### config.mk
export PLATFORM = asap7
export DESIGN_NAME = button_pulse_array
export DESIGN_NICKNAME = d
export VERILOG_FILES = /design/src/rtl/button_pulse_array.sv
export SDC_FILE = /design/constraint.sdc
export NUM_CORES = 1
export LEC_CHECK = 0
export BUFFER_PORTS_ARGS = -buffer_cell BUFx2_ASAP7_75t_R
export CAP_MARGIN = 20
export CORE_MARGIN = 1.5
export CORE_UTILIZATION = 40
export CORNER = BC
export CTS_BUF_LIST = BUFx4_ASAP7_75t_R
export DETAILED_ROUTE_END_ITERATION = 7
export GPL_ROUTABILITY_DRIVEN = 0
export PLACE_DENSITY = 0.68
export REMOVE_ABC_BUFFERS = 1
export SYNTH_ARGS = -nofsm -noshare
export SYNTH_HDL_FRONTEND = slang
export SYNTH_SLANG_ARGS = --single-unit
### constraint.sdc
# times in ps, capacitances in fF
create_clock -name clk -period 170 [get_ports clk]
set_clock_uncertainty 20 [all_clocks]
set_input_delay 8.5 -clock clk [delete_from_list [all_inputs] [get_ports clk]]
set_output_delay 8.5 -clock clk [all_outputs]
set_load 2 [all_outputs]
### src/rtl/button_pulse_array.sv
// N-channel push-button front end: synchroniser, debouncer and edge detector per channel.
// Optional auto-repeat for rise-mode pulses is built only when AUTOREPEAT_EN is defined.
module button_pulse_array #(
  parameter int N             = 5,
  parameter int SYNC_STAGES   = 2,
  parameter int DEB_CYCLES    = 16,
  parameter int EDGE_MODE     = 0,
  parameter int REPEAT_DELAY  = 50,
  parameter int REPEAT_PERIOD = 10
) (
  input  logic         clk,
  input  logic         rst,
  input  logic [N-1:0] in_raw,
  input  logic         enable,
  output logic [N-1:0] level,
  output logic [N-1:0] pulse,
  output logic         any_pulse
);

  localparam int CW = (DEB_CYCLES < 1) ? 1 : $clog2(DEB_CYCLES + 1);

  if (SYNC_STAGES < 2 || DEB_CYCLES < 1 || EDGE_MODE < 0 || EDGE_MODE > 2 ||
      REPEAT_DELAY < 1 || REPEAT_PERIOD < 1) begin : g_bad_param
    $error("button_pulse_array: illegal parameter combination");
  end

  logic [SYNC_STAGES-1:0][N-1:0] sync_q, sync_d;
  logic [N-1:0][CW-1:0]          cnt_q, cnt_d;
  logic [N-1:0]                  level_q, level_d;
  logic [N-1:0]                  pulse_q, pulse_d;
  logic [N-1:0]                  sync_out;
  logic [N-1:0]                  edge_hit;
  logic [N-1:0]                  rpt_hit;

  always_comb begin
    sync_d[0] = in_raw;
    for (int s = 1; s < SYNC_STAGES; s++) begin
      sync_d[s] = sync_q[s-1];
    end
  end

  assign sync_out = sync_q[SYNC_STAGES-1];

  // A new value is accepted only after DEB_CYCLES consecutive disagreeing samples.
  always_comb begin
    cnt_d   = cnt_q;
    level_d = level_q;
    for (int i = 0; i < N; i++) begin
      if (sync_out[i] == level_q[i]) begin
        cnt_d[i] = '0;
      end else if (cnt_q[i] == CW'(DEB_CYCLES - 1)) begin
        level_d[i] = sync_out[i];
        cnt_d[i]   = '0;
      end else begin
        cnt_d[i] = cnt_q[i] + CW'(1);
      end
    end
  end

  always_comb begin
    edge_hit = '0;
    for (int i = 0; i < N; i++) begin
      case (EDGE_MODE)
        0:       edge_hit[i] = ~level_q[i] &  level_d[i];
        1:       edge_hit[i] =  level_q[i] & ~level_d[i];
        default: edge_hit[i] =  level_q[i] ^  level_d[i];
      endcase
    end
  end

`ifdef AUTOREPEAT_EN
  localparam int RPT_MAX = (REPEAT_DELAY > REPEAT_PERIOD) ? REPEAT_DELAY : REPEAT_PERIOD;
  localparam int RW      = (RPT_MAX < 2) ? 1 : $clog2(RPT_MAX + 1);

  logic [N-1:0][RW-1:0] rpt_q, rpt_d;

  // Down-counter per channel: loaded on press, fires at zero and reloads with the period.
  always_comb begin
    rpt_d   = rpt_q;
    rpt_hit = '0;
    for (int i = 0; i < N; i++) begin
      if (EDGE_MODE != 0 || !level_d[i]) begin
        rpt_d[i] = '0;
      end else if (!level_q[i]) begin
        rpt_d[i] = RW'(REPEAT_DELAY - 1);
      end else if (rpt_q[i] == '0) begin
        rpt_hit[i] = 1'b1;
        rpt_d[i]   = RW'(REPEAT_PERIOD - 1);
      end else begin
        rpt_d[i] = rpt_q[i] - RW'(1);
      end
    end
  end

  always_ff @(posedge clk or posedge rst) begin
    if (rst) begin
      rpt_q <= '0;
    end else begin
      rpt_q <= rpt_d;
    end
  end
`else
  assign rpt_hit = '0;
`endif

  assign pulse_d = enable ? (edge_hit | rpt_hit) : '0;

  always_ff @(posedge clk or posedge rst) begin
    if (rst) begin
      sync_q  <= '0;
      cnt_q   <= '0;
      level_q <= '0;
      pulse_q <= '0;
    end else begin
      sync_q  <= sync_d;
      cnt_q   <= cnt_d;
      level_q <= level_d;
      pulse_q <= pulse_d;
    end
  end

  assign level     = level_q;
  assign pulse     = pulse_q;
  assign any_pulse = |pulse_q;

endmodule

### asap7_excerpts/config.mk
# Excerpt of asap7/config.mk
# The design's config.mk overrides what is set with ?=.
export DONT_USE_CELLS          = *x1p*_ASAP7* *xp*_ASAP7*
export DONT_USE_CELLS          += SDF* ICG*
export IO_PLACER_H             ?= M4
export IO_PLACER_V             ?= M5
export MIN_ROUTING_LAYER       ?= M2
export MIN_CLK_ROUTING_LAYER   ?= M4
export MAX_ROUTING_LAYER       ?= M7
### asap7_excerpts/tech.lef
# Excerpt of asap7/lef/asap7_tech_1x_201209.lef
LAYER M2
  TYPE ROUTING ;
  DIRECTION HORIZONTAL ;
  WIDTH 0.018 ;
  PITCH 0.045 0.036 ;
END M2
LAYER M3
  TYPE ROUTING ;
  DIRECTION VERTICAL ;
  PITCH 0.036 ;
  WIDTH 0.018 ;
END M3
LAYER M4
  TYPE ROUTING ;
  DIRECTION HORIZONTAL ;
  PITCH 0.048 ;
  WIDTH 0.024 ;
END M4
LAYER M5
  TYPE ROUTING ;
  DIRECTION VERTICAL ;
  PITCH 0.048 ;
  WIDTH 0.024 ;
END M5
LAYER M6
  TYPE ROUTING ;
  DIRECTION HORIZONTAL ;
  PITCH 0.064 ;
  WIDTH 0.032 ;
END M6
LAYER M7
  TYPE ROUTING ;
  DIRECTION VERTICAL ;
  PITCH 0.064 ;
  WIDTH 0.032 ;
  TYPE ROUTING ;
  DIRECTION VERTICAL ;
END M7
# Excerpt of asap7/lef/asap7sc7p5t_28_R_1x_220121a.lef
SITE asap7sc7p5t
  CLASS CORE ;
  SIZE 0.054 BY 0.270 ;
END asap7sc7p5t
### asap7_excerpts/setRC.tcl
# Excerpt of asap7/setRC.tcl
# Resistance in kohm and capacitance in fF, per um of wire. Final timing uses extracted values instead.
set_layer_rc -layer M2 -resistance 4.62311E-02 -capacitance 1.84542E-01
set_layer_rc -layer M3 -resistance 3.63251E-02 -capacitance 1.53955E-01
set_layer_rc -layer M4 -resistance 2.03083E-02 -capacitance 1.89434E-01
set_layer_rc -layer M5 -resistance 1.93005E-02 -capacitance 1.71593E-01
set_layer_rc -layer M6 -resistance 1.18619E-02 -capacitance 1.76146E-01
set_layer_rc -layer M7 -resistance 1.25311E-02 -capacitance 1.47030E-01
set_wire_rc -signal -resistance 3.23151E-02 -capacitance 1.73323E-01
set_wire_rc -clock -resistance 5.13971E-02 -capacitance 1.44549E-01
### asap7_excerpts/cells.lib
/* Excerpt of the cell library that the flow read, with its values unchanged. It holds, for a
   selection of cell families, the type with the most instances after synthesis (run 1). Some cells
   of the worst setup path after synthesis (run 1) are included. Delay tables are given for some
   arcs of that path. The other tables are samples, cut to their first index points. All files have
   the units and conditions of the first. Everything else is left out. */
/* asap7/lib/NLDM/asap7sc7p5t_INVBUF_RVT_FF_nldm_220122.lib.gz */
library (asap7sc7p5t_INVBUF_RVT_FF_nldm_211120) {
  delay_model : table_lookup;
  capacitive_load_unit (1,ff);
  leakage_power_unit : "1pW";
  time_unit : "1ps";
  voltage_unit : "1V";
  nom_temperature : 0;
  nom_voltage : 0.77;
  operating_conditions (PVT_0P77V_0C) {
    process : 1;
    temperature : 0;
    voltage : 0.77;
  }
  cell (INVx1_ASAP7_75t_R) {
    area : 0.04374;
    leakage_power () {
      value : 32.6162;
    }
    pin (Y) {
      direction : output;
      function : "!A";
    }
    pin (A) {
      direction : input;
      capacitance : 0.683716;
    }
  }
}
/* asap7/lib/NLDM/asap7sc7p5t_SIMPLE_RVT_FF_nldm_211120.lib.gz */
library (asap7sc7p5t_SIMPLE_RVT_FF_nldm_250407) {
  lu_table_template (delay_template_7x7) {
    variable_1 : input_net_transition;
    variable_2 : total_output_net_capacitance;
  }
  cell (AND3x1_ASAP7_75t_R) {
    area : 0.08748;
    cell_leakage_power : 64.4823;
    leakage_power () {
      value : 64.4823;
    }
    pin (Y) {
      direction : output;
      function : "(A * B * C)";
    }
    pin (A) {
      direction : input;
      capacitance : 0.653322;
    }
    pin (B) {
      direction : input;
      capacitance : 0.612447;
    }
    pin (C) {
      direction : input;
      capacitance : 0.645417;
    }
  }
  cell (AND5x2_ASAP7_75t_R) {
    area : 0.2916;
    pin (Y) {
      direction : output;
      function : "(A * B * C * D * E)";
      timing () {
        related_pin : "E";
        timing_sense : positive_unate;
        timing_type : combinational;
        cell_rise (delay_template_7x7) {
          index_1 ("5, 10, 20, 40, 80, 160, 320");
          index_2 ("5.76, 11.52, 23.04, 46.08, 92.16, 184.32, 368.64");
          values ( \
            "35.9003, 44.987, 61.1572, 91.8857, 152.695, 274.155, 516.956", \
            "36.7176, 45.8078, 61.9676, 92.703, 153.517, 274.996, 517.848", \
            "37.9501, 47.04, 63.2101, 93.9456, 154.758, 276.242, 519.095", \
            "39.7124, 48.8193, 65.0136, 95.7728, 156.586, 278.061, 520.869", \
            "41.7991, 51.0256, 67.3478, 98.1788, 159.009, 280.44, 523.337", \
            "43.8943, 53.3024, 69.7457, 100.691, 161.687, 283.104, 525.983", \
            "44.7968, 54.7121, 71.6465, 102.9, 163.937, 285.655, 528.368" \
          );
        }
      }
    }
    pin (A) {
      direction : input;
      capacitance : 1.08663;
    }
    pin (B) {
      direction : input;
      capacitance : 1.0386;
    }
    pin (C) {
      direction : input;
      capacitance : 1.07039;
    }
    pin (D) {
      direction : input;
      capacitance : 1.03709;
    }
    pin (E) {
      direction : input;
      capacitance : 1.02537;
    }
  }
  cell (OR4x2_ASAP7_75t_R) {
    area : 0.11664;
    pin (Y) {
      direction : output;
      function : "(A) + (B) + (C) + (D)";
      timing () {
        related_pin : "A";
        timing_sense : positive_unate;
        timing_type : combinational;
        cell_fall (delay_template_7x7) {
          index_1 ("5, 10, 20, 40, 80, 160, 320");
          index_2 ("1.44, 2.88, 5.76, 11.52, 23.04, 46.08, 92.16");
          values ( \
            "27.9119, 31.1941, 36.4404, 45.0127, 59.8455, 87.334, 141.021", \
            "28.9466, 32.2239, 37.4677, 46.0599, 60.8753, 88.3536, 142.063", \
            "31.5545, 34.8224, 40.0703, 48.6542, 63.4762, 90.974, 144.673", \
            "37.1811, 40.4556, 45.665, 54.2559, 69.1126, 96.5948, 150.291", \
            "45.9979, 49.3401, 54.6352, 63.3856, 78.4362, 106.023, 159.702", \
            "59.3138, 62.7514, 68.1628, 76.8966, 91.9542, 119.732, 173.719", \
            "79.8434, 83.5457, 89.3752, 98.5096, 113.679, 141.357, 195.274" \
          );
        }
      }
    }
    pin (A) {
      direction : input;
      capacitance : 0.656953;
    }
    pin (B) {
      direction : input;
      capacitance : 0.61397;
    }
    pin (C) {
      direction : input;
      capacitance : 0.611683;
    }
    pin (D) {
      direction : input;
      capacitance : 0.629715;
    }
  }
}
/* asap7/lib/NLDM/asap7sc7p5t_SEQ_RVT_FF_nldm_220123.lib */
library (asap7sc7p5t_SEQ_RVT_FF_nldm_220123) {
  lu_table_template (delay_template_7x7) {
    variable_1 : input_net_transition;
    variable_2 : total_output_net_capacitance;
  }
  power_lut_template (passive_power_template_7x1) {
    variable_1 : input_transition_time;
  }
  cell (DFFASRHQNx1_ASAP7_75t_R) {
    area : 0.37908;
    leakage_power () {
      value : 190.671;
    }
    pin (QN) {
      direction : output;
      function : "IQN";
      timing () {
        related_pin : "CLK";
        timing_sense : non_unate;
        timing_type : rising_edge;
        cell_fall (delay_template_7x7) {
          index_1 ("5, 10, 20, 40, 80, 160, 320");
          index_2 ("0.72, 1.44, 2.88, 5.76, 11.52, 23.04, 46.08");
          values ( \
            "36.5224, 40.4407, 46.7566, 56.3899, 71.9257, 99.6584, 153.253", \
            "38.0546, 41.9779, 48.2945, 57.9249, 73.4601, 101.169, 154.744", \
            "40.8568, 44.7739, 51.0991, 60.73, 76.2625, 103.966, 157.508", \
            "45.0069, 48.9207, 55.2367, 64.8754, 80.4174, 108.155, 161.747", \
            "50.5199, 54.4289, 60.7485, 70.3828, 85.9414, 113.695, 167.257", \
            "57.7569, 61.6462, 67.9493, 77.5765, 93.1119, 120.851, 174.49", \
            "66.8251, 70.6945, 76.9778, 86.5942, 102.135, 129.85, 183.41" \
          );
        }
      }
    }
    pin (CLK) {
      direction : input;
      capacitance : 0.503152;
      internal_power () {
        when : "(!D * !RESETN * !SETN * !QN)";
        rise_power (passive_power_template_7x1) {
          index_1 ("5, 10, 20");
          values ( \
            "0.3345, 0.32966, 0.324972" \
          );
        }
      }
    }
    pin (D) {
      direction : input;
      capacitance : 0.623429;
    }
    pin (RESETN) {
      direction : input;
      capacitance : 0.802909;
    }
    pin (SETN) {
      direction : input;
      capacitance : 1.16446;
    }
    ff (IQN,IQNN) {
      clear : "!SETN";
      clocked_on : "CLK";
      next_state : "!D";
      preset : "!RESETN";
    }
  }
}
== Word level (Yosys, flattened, before mapping) ==
Index checks and enable logic that the tools add are counted.
Word-level totals
  bits in registers: 45
  input port bits: 8
  output and inout port bits: 11
  logic and storage cells: 56
Operators by class
  $add $sub $neg: 5
  eq/ne operators: 10
  mux-type cells: 21
  bitwise operators: 10
  reductions and logical operators: 1
Operator list (number)
  $mux 5: 11
  $add 5x1->5 const B: 5
  $eq 5x4->1 const B: 5
  $mux 1: 10
  $and 1x1->1: 5
  $eq 1x1->1: 5
  $not 1->1: 5
  $reduce_or 5->1: 1

== Longest topological paths before layout ==
Gate-level depths: netlist (run 1).
  depth after elaboration: 5
  gate-level depth with buffers: 3

== Worst setup path after synthesis (run 1) ==
OpenSTA, ideal clock, no wires.
  kind: register to register
  from: reg cnt_q[5] in the netlist's numbering
  to: reg pulse_q[1], in the netlist pulse[1]
  library setup time: 15.0 ps
  arrival time: 125.9 ps
  required time: 135.0 ps
  path slack: 9.1 ps
  cell stages (with the launch flop): 4
  path buffers: 0
  path through: DFFASRHQNx1 -> OR4x2 -> INVx2 -> AND5x2
Between the ends
  cells in the longest elaborated chain, start to end: 5
RTL lines
  from (decl): line 28  | logic [N-1:0][CW-1:0] cnt_q, cnt_d;
  from (signal assigned): line 116  | cnt_q <= cnt_d;
  $eq 5x4->1: line 51  | end else if (cnt_q[i] == CW'(DEB_CYCLES - 1)) begin
  $mux 1: line 51
  $mux 1: line 49  | if (sync_out[i] == level_q[i]) begin
  $and 1x1->1: line 64  | 0: edge_hit[i] = ~level_q[i] & level_d[i];
  $mux 5: line 106  | assign pulse_d = enable ? (edge_hit | rpt_hit) : '0;
  via pulse_d[1]: line 30  | logic [N-1:0] pulse_q, pulse_d;
  to (signal assigned): line 118  | pulse_q <= pulse_d;
  to (decl): line 30
The timed path passes the listed nets, and every way through them passes these cells.

== Final worst setup path (run 1) ==
  from: reg pulse_q[4], in the netlist pulse[4]
  to: out any_pulse
Between the ends
  cells in the longest elaborated chain, start to end: 1
RTL lines
  $reduce_or 5->1: line 124  | assign any_pulse = |pulse_q;
  to (decl): line 17  | output logic any_pulse
Every way passes these cells.

== Use of the excerpt's cells after synthesis (run 1) ==
Cells by type
  DFFASRHQNx1: number 45, area of all instances 17.059 um2
  INVx1: number 27, area of all instances 1.181 um2
  AND3x1: number 15, area of all instances 1.312 um2
  AND5x2: number 2, area of all instances 0.583 um2
  OR4x2: number 2, area of all instances 0.233 um2
  other types (12): number 60, area of all instances 6.255 um2
  all cells: number 151, area of all instances 26.623 um2

== Worst setup path after synthesis (run 1), arc by arc ==
OpenSTA, ideal clock, no wires.
Start of the path
  kind: register to register
  launch clock arrival: 0.0 ps
Arc by arc
  DFFASRHQNx1: timing arc CLK -> QN, transitions rise -> fall, input transition 0.0 ps, fanout 5, load capacitance 4.08 fF, arc delay 49.2 ps
  OR4x2: timing arc A -> Y, transitions fall -> fall, input transition 32.5 ps, fanout 5, load capacitance 4.32 fF, arc delay 41.0 ps
  INVx2: timing arc A -> Y, transitions fall -> rise, input transition 19.8 ps, fanout 1, load capacitance 1.03 fF, arc delay 7.4 ps
  AND5x2: timing arc E -> Y, transitions rise -> rise, input transition 8.5 ps, fanout 1, load capacitance 0.62 fF, arc delay 28.4 ps
At the end point
  arrival time: 125.9 ps
  required time: 135.0 ps
  path slack: 9.1 ps

==> key figures, run 1 <==
Run status
  • Result of the run: finished clean

Clock network
  • Number of buffers inserted during clock tree synthesis: 5
  • TritonCTS clock tree: built
  • Insertion delay of the later-clocked pin in the worst-skew pair: 42 ps
  • Buffer levels on the longest clock path: 2
  • Maximum level of the CTS H-tree: 2
  • Number of clock sinks seen by CTS: 45
  • Clock edge transition at the registers on the reported setup and hold paths: 21 ps
  • Master cell of the clock root buffer: BUFx4

Placed design
  • Placed instance area: 33.0 µm²
  • Count of input and output buffers: 18
  • Post-detailed-placement half-perimeter wirelength: 290 µm
  • Placed Instances: 287

Timing
  • Worst max-slew margin expressed relative to the limit: 70.6%
  • RSZ-0062 raised after global routing: true
  • Worst-case hold slack: 0.650 ps
  • Maximum clock frequency: 6010 MHz
  • Count of pins over their slew limit: 0
  • Minimum period implied by the final worst setup slack: 166 ps
  • Worst-Margin Slew: 94.2 ps
  • Setup TNS after final layout: 0 ps
  • Hold violation count in the final report: 0
  • Final clock period utilization by the worst path: 97.9%
  • Finish-stage setup viols: 0

Routing
  • Vias per inst: 5.28
  • Per-cell routed wire length: 1.25 µm
  • Post-route DRC violation count: 0
  • Drt first-iter violations: 39
  • Routed M4 length: 30 µm
  • Post-route M2 wirelength: 158 µm
  • Remaining antenna violation count: 0
  • M3 routed wirelength: 208 µm
  • Via count: 1725
  • Initial DRT Pass Iterations: 2
  • Final wirelength: 408 µm

Critical path
  • Setup Crit Path Kind: register to output port
  • Worst-path maximum fanout: 2
  • Data required time of the critical path: 142 ps
  • Nature of the critical path endpoint: output port
  • Data arrival time at the worst-slack endpoint: 138 ps
  • Setup slack, reg-to-reg: 4 ps
  • Element type at the critical path start: register

Final layout
  • # diodes: 0
  • Design area: 36.0 µm²
  • Area growth from synthesis to layout: 35.3%
  • Final net count: 277
  • Non-filler instance count after layout: 327
  • Fillcell total: 334
  • Share of layout cells above drive strength 1: 40.1%

Pwr
  • Leakage power summed over all cells: 16.3 nW
  • Power density of the placed cells: 16100 nW/µm²
  • Worst IR drop on VDD: 0.00452 V

Yosys
  • Area contributors post-synth: DFFASRHQNx1, XOR2x2, AND3x1, INVx1, AND2x2
  • Post-synthesis instance area: 26.6 µm²
  • Number of distinct library cell variants in the gate-level netlist after synthesis: 17
  • Average instance area after synthesis: 0.176 µm²
  • Biggest area consumer among synthesized cells: DFFASRHQNx1
  • Register area share after synthesis: 64.1%
  • Ys Warns: 1
  • Yosys reg bits: 45
  • Share of the synthesized area in the top cell type: 64.1%
  • Number of standard cells after synthesis: 151

Global route
  • Number of global-route vias before repair: 1678
  • Wire length of the first global-routing pass: 699 µm
  • Pin count of the biggest net entering global routing: 46
  • GR Util All Layers: 4.31%
  • Leftover overflow at the end of global routing: 0

Floorplanning
  • Floorplan row count: 29
  • Die height: 11.2 µm
  • Count of boundary I/O pins: 19
  • Die extent in x: 11.2 µm
  • Initial cell density of the core: 42.0%
  • Die ar.: 125 µm²
  • Core Footprint: 63.4 µm²

Hold path
  • Min-delay worst type: input port to register

Job
  • Max-cap viol count: 0
## sequential cells by signal (all words and copies together) (netlist names)
name,cells
cnt_q,25
level,5
pulse,5
sync_d,5
sync_out,5
## cell type report
class | instances | area, µm² | share of cell area, %
well taps | 58 | 1.69 | 4.70
tie cells | 45 | 1.97 | 5.47
multi-input cells | 76 | 8.22 | 22.8
inverters | 29 | 1.30 | 3.60
flip-flops and latches | 45 | 17.1 | 47.4
clock inverters | 2 | 0.131 | 0.364
clock buffers | 5 | 0.510 | 1.42
repair buffers | 67 | 5.13 | 14.3
## Yosys cell counts (all sizes together)
master	count
OAI21	5
INV	29
OR4	5
AND2	10
TIEHI	1
OR3	10
AND3	15
XOR2	10
NAND2	5
AND4	3
AND5	3
NOR2	5
DFFASRHQN	45
OA21	5
## metrics by stage
stage               setup slack [ps]  utilization [%]  power, W
floorplan                       9.09                -  0.000348
global placement                18.4             52.0  0.000373
detailed placement              16.6             52.0  0.000374
CTS                             1.22             56.8  0.000584
global route                  -0.407             56.8  0.000601
finish                          3.55             56.8  0.000580
## report_power, final
part           internal, W  switching (W)  total (W)  leakage, nW
Combinational    0.0000538      0.0000475   0.000101         11.0
Sequential        0.000273     0.00000886   0.000282         4.79
Clock            0.0000759       0.000121   0.000197        0.462
## logic make-up after synthesis
kind of cell	Yosys count	share of synthesized area [%]
xor+xnor	10	6.02
simple gates	56	20.8
buf+inv	29	4.87
other cells	1	0.164
compound gates	10	4.11
flops	45	64.1
## routing by layer
layer | track usage (%) | share of wire, %
M7 | 0 | 0
M6 | 0 | 0
M5 | 1.17 | 2.5
M4 | 1.98 | 7.4
M3 | 9.12 | 51
M2 | 8.61 | 39
## worst paths after layout
kind / start / cells past startpoint / to
setup / recovery: pulse[4] / 3 / any_pulse
hold / removal: in_raw[4] / 6 / sync_d[9]
setup reg to reg: cnt_q[3] / 4 / pulse[0]
hold reg to reg: sync_d[6] / 1 / sync_out[1]
max in group asynchronous: rst / 6 / cnt_q[0]
min in group asynchronous: rst / 6 / sync_d[9]
## what timing repair did
item,in CTS,in global routing
endpoints found under the setup margin,0,1
hold endpoints to repair,55,0
hold buffers,33,0
setup buffers,0,0
gates resized for setup,0,1
## critical path: stages (launching register included)
cell and delay (ps):
DFFASRHQNx1 44, AND5x1 31, INVx1 6, BUFx3 13
## placed cells by master (no fill, tap or decap)
cell | netlist | routed
AND2x2 | 10 | 10
AND3x1 | 15 | 15
AND4x2 | 3 | 3
AND5x1 | 1 | 1
AND5x2 | 2 | 2
BUFx2 | 0 | 50
BUFx3 | 0 | 17
BUFx4 | 0 | 5
DFFASRHQNx1 | 45 | 45
INVx1 | 27 | 27
INVx2 | 2 | 3
INVx3 | 0 | 1
NAND2x1 | 5 | 5
NOR2x1 | 5 | 5
OA21x2 | 5 | 5
OAI21x1 | 5 | 5
OR3x1 | 10 | 10
OR4x1 | 3 | 3
OR4x2 | 2 | 2
TIEHIx1 | 1 | 45
XOR2x2 | 10 | 10
(Power assumes the default switching activity.)
==> run 2, diff against run 1 <==
--- a/config.mk
+++ b/config.mk
@@ -5,9 +5,10 @@
 export SDC_FILE = /design/constraint.sdc
 export NUM_CORES = 1
 export LEC_CHECK = 0
+export ABC_CLOCK_PERIOD_IN_PS = 170
 export BUFFER_PORTS_ARGS = -buffer_cell BUFx2_ASAP7_75t_R
 export CAP_MARGIN = 20
-export CORE_MARGIN = 1.5
+export CORE_MARGIN = 2
 export CORE_UTILIZATION = 40
 export CORNER = BC
 export CTS_BUF_LIST = BUFx4_ASAP7_75t_R
==> run 2 against run 1 <==
Net effect:
- combinational power barely moved
- clock power grew 2%
- setup slack gained 0.41 ps
- design area is 0.12% lower
- global-route usage down 0.68 points
- power grew 0.53%
- non-clock buffer count shrank 1
- critical path type unchanged
- largest power group unchanged
==> key figures, run 2 (synthesized netlist as in run 1, its figures left out) <==
Run status
  • Result of the run: finished clean

Final layout
  • FF/Latch Area: 17.1 µm²
  • Util after Layout: 56.7%
  • Largest register FFs: 25
  • Final net count: 276
  • Most used cells in the layout excluding fill and tap cells: BUFx2, DFFASRHQNx1, TIEHIx1, INVx1, BUFx3
  • Area growth from synthesis to layout: 35.1%
  • Multi-input combinational cell area: 8.22 µm²
  • Reg with most FFs: cnt_q
  • Design area: 36.0 µm²
  • Fillcell total: 352
  • Commonest non-fill, non-tap cell in the layout: BUFx2
  • # diodes: 0
  • Share of layout cells above drive strength 1: 40.1%

Timing
  • Worst max-slew margin expressed relative to the limit: 70.4%
  • Finish-stage setup viols: 0
  • Minimum period implied by the final worst setup slack: 166 ps
  • Maximum clock frequency: 6020 MHz
  • Count of pins over their slew limit: 0
  • RSZ-0062 raised after global routing: true
  • Final clock period utilization by the worst path: 97.7%
  • Worst-Margin Slew: 94.9 ps
  • Smallest setup slack after layout: 3.96 ps
  • Hold violation count in the final report: 0

Floorplanning
  • Die height: 12.2 µm
  • Initial cell density of the core: 42.0%
  • Count of boundary I/O pins: 19
  • Die ar.: 148 µm²
  • Floorplan row count: 29
  • Die extent in x: 12.2 µm
  • Core Footprint: 63.4 µm²

Critical path
  • Nature of the critical path endpoint: output port
  • Largest stage delay on the critical path: 45 ps
  • Launch point of the worst reg-to-reg path: cnt_q[3]
  • Crit Reg-Reg Endpoint: pulse[0]
  • Data required time of the critical path: 142 ps
  • Critical Path, Cell by Cell: AND5x1 -> INVx1 -> BUFx3
  • Cell depth of the worst flop-to-flop path: 4
  • Category of cells accounting for the largest share of critical-path delay: flip-flops
  • Element type at the critical path start: register
  • Cell type of the slowest stage on the worst timing path: DFFASRHQNx1
  • Crit path buffers/inverters: 2
  • Worst-path maximum fanout: 2
  • Setup slack, reg-to-reg: 5 ps
  • Setup Crit Path Kind: register to output port
  • Data arrival time at the worst-slack endpoint: 138 ps

Routing
  • Via count: 1687
  • Vias per inst: 5.16
  • Initial DRT Pass Iterations: 2
  • Post-route DRC violation count: 0
  • Remaining antenna violation count: 0
  • Per-cell routed wire length: 1.26 µm
  • Drt first-iter violations: 28
  • Final wirelength: 411 µm

Placed design
  • Count of input and output buffers: 18
  • Placed instance area: 32.9 µm²
  • Setup Slack @ Placement: 13.7 ps
  • Post-detailed-placement half-perimeter wirelength: 289 µm

Global route
  • Leftover overflow at the end of global routing: 0
  • Wire length of the first global-routing pass: 709 µm
  • Pin count of the biggest net entering global routing: 46
  • GR Util All Layers: 3.63%
  • Number of global-route vias before repair: 1670

Job
  • Max-cap viol count: 0

Clock network
  • Buffer levels on the longest clock path: 2
  • Number of clock sinks seen by CTS: 45
  • TritonCTS clock tree: built
  • Clock edge transition at the registers on the reported setup and hold paths: 19 ps
  • Master cell of the clock root buffer: BUFx4
  • Number of buffers inserted during clock tree synthesis: 5
  • Insertion delay of the later-clocked pin in the worst-skew pair: 42 ps
  • Maximum level of the CTS H-tree: 2

Pwr
  • Post-layout power: 0.000583 W
  • Power density of the placed cells: 16200 nW/µm²
  • Leakage power summed over all cells: 16.1 nW
  • Worst IR drop on VDD: 0.00522 V

Hold path
  • Worst hold path stage count: 6
  • Min-delay worst type: input port to register
  • Worst Hold Endpoint: sync_d[7]
  • Origin of the worst min-delay path: in_raw[2]
## run 2: power by group
group | internal, W | total, W | switching (W)
Combinational | 0.0000532 | 0.0000999 | 0.0000467
Clock | 0.0000766 | 0.000201 | 0.000125
Sequential | 0.000273 | 0.000282 | 0.00000889
Total | 0.000403 | 0.000583 | 0.000180
## run 2: per-stage QoR
stage               TNS, ps  cells  hold WS, ps
CTS                       0    327         1.17
global route         -0.694    327         2.25
detailed placement        0    286        -10.4
floorplan                 0    195        -21.5
global placement          0    286        -10.4
finish                    0    327         2.62
## run 2: routing by layer
| metal | track usage [%] | vias to the layer above | share of wire (%) | wire (µm) |
|---|---|---|---|---|
| M1 | - | 671 | - | - |
| M2 | 7.29 | 934 | 38 | 155 |
| M3 | 7.13 | 71 | 49 | 202 |
| M4 | 2.03 | 11 | 9.2 | 38 |
| M5 | 1.34 | 0 | 3.4 | 14 |
| M6 | 0 | 0 | 0 | 0 |
| M7 | 0 | - | 0 | 0 |
## run 2: worst reg2reg max path: cells and delay by family, from the launching register on
kind | cells | stage delay, ps
flops | 1 | 46
simple gates | 3 | 76
buf+inv | 1 | 13
## run 2: how the worst max path moves through the flow
stage | from | end | slack, ps | cells after the start
after detailed placement | cnt_q[22] | pulse[4] | 14 | 3
after floorplan | cnt_q[5] | pulse[1] | 9 | 3
after global placement | cnt_q[22] | pulse[4] | 15 | 3
final | pulse[2] | any_pulse | 4 | 3
after global routing | pulse[2] | any_pulse | -0.7 | 3
after CTS | pulse[2] | any_pulse | 1 | 3
## run 2: layout make-up
type	instances	share of cell area, %
Sequential cell	45	47.4
Clock inverter	3	0.486
Tie cell	45	5.47
Inverter	29	3.61
Timing Repair Buffer	66	14.0
Multi-Input combinational cell	76	22.9
Tap cell	58	4.70
Clock buffer	5	1.42
## run 2: what timing repair did
action                                 CTS  global route
setup buffers                            0             0
setup endpoints to repair                0             1
endpoints found under the hold margin   55             0
gates resized for setup                  0             1
hold buffers                            33             0
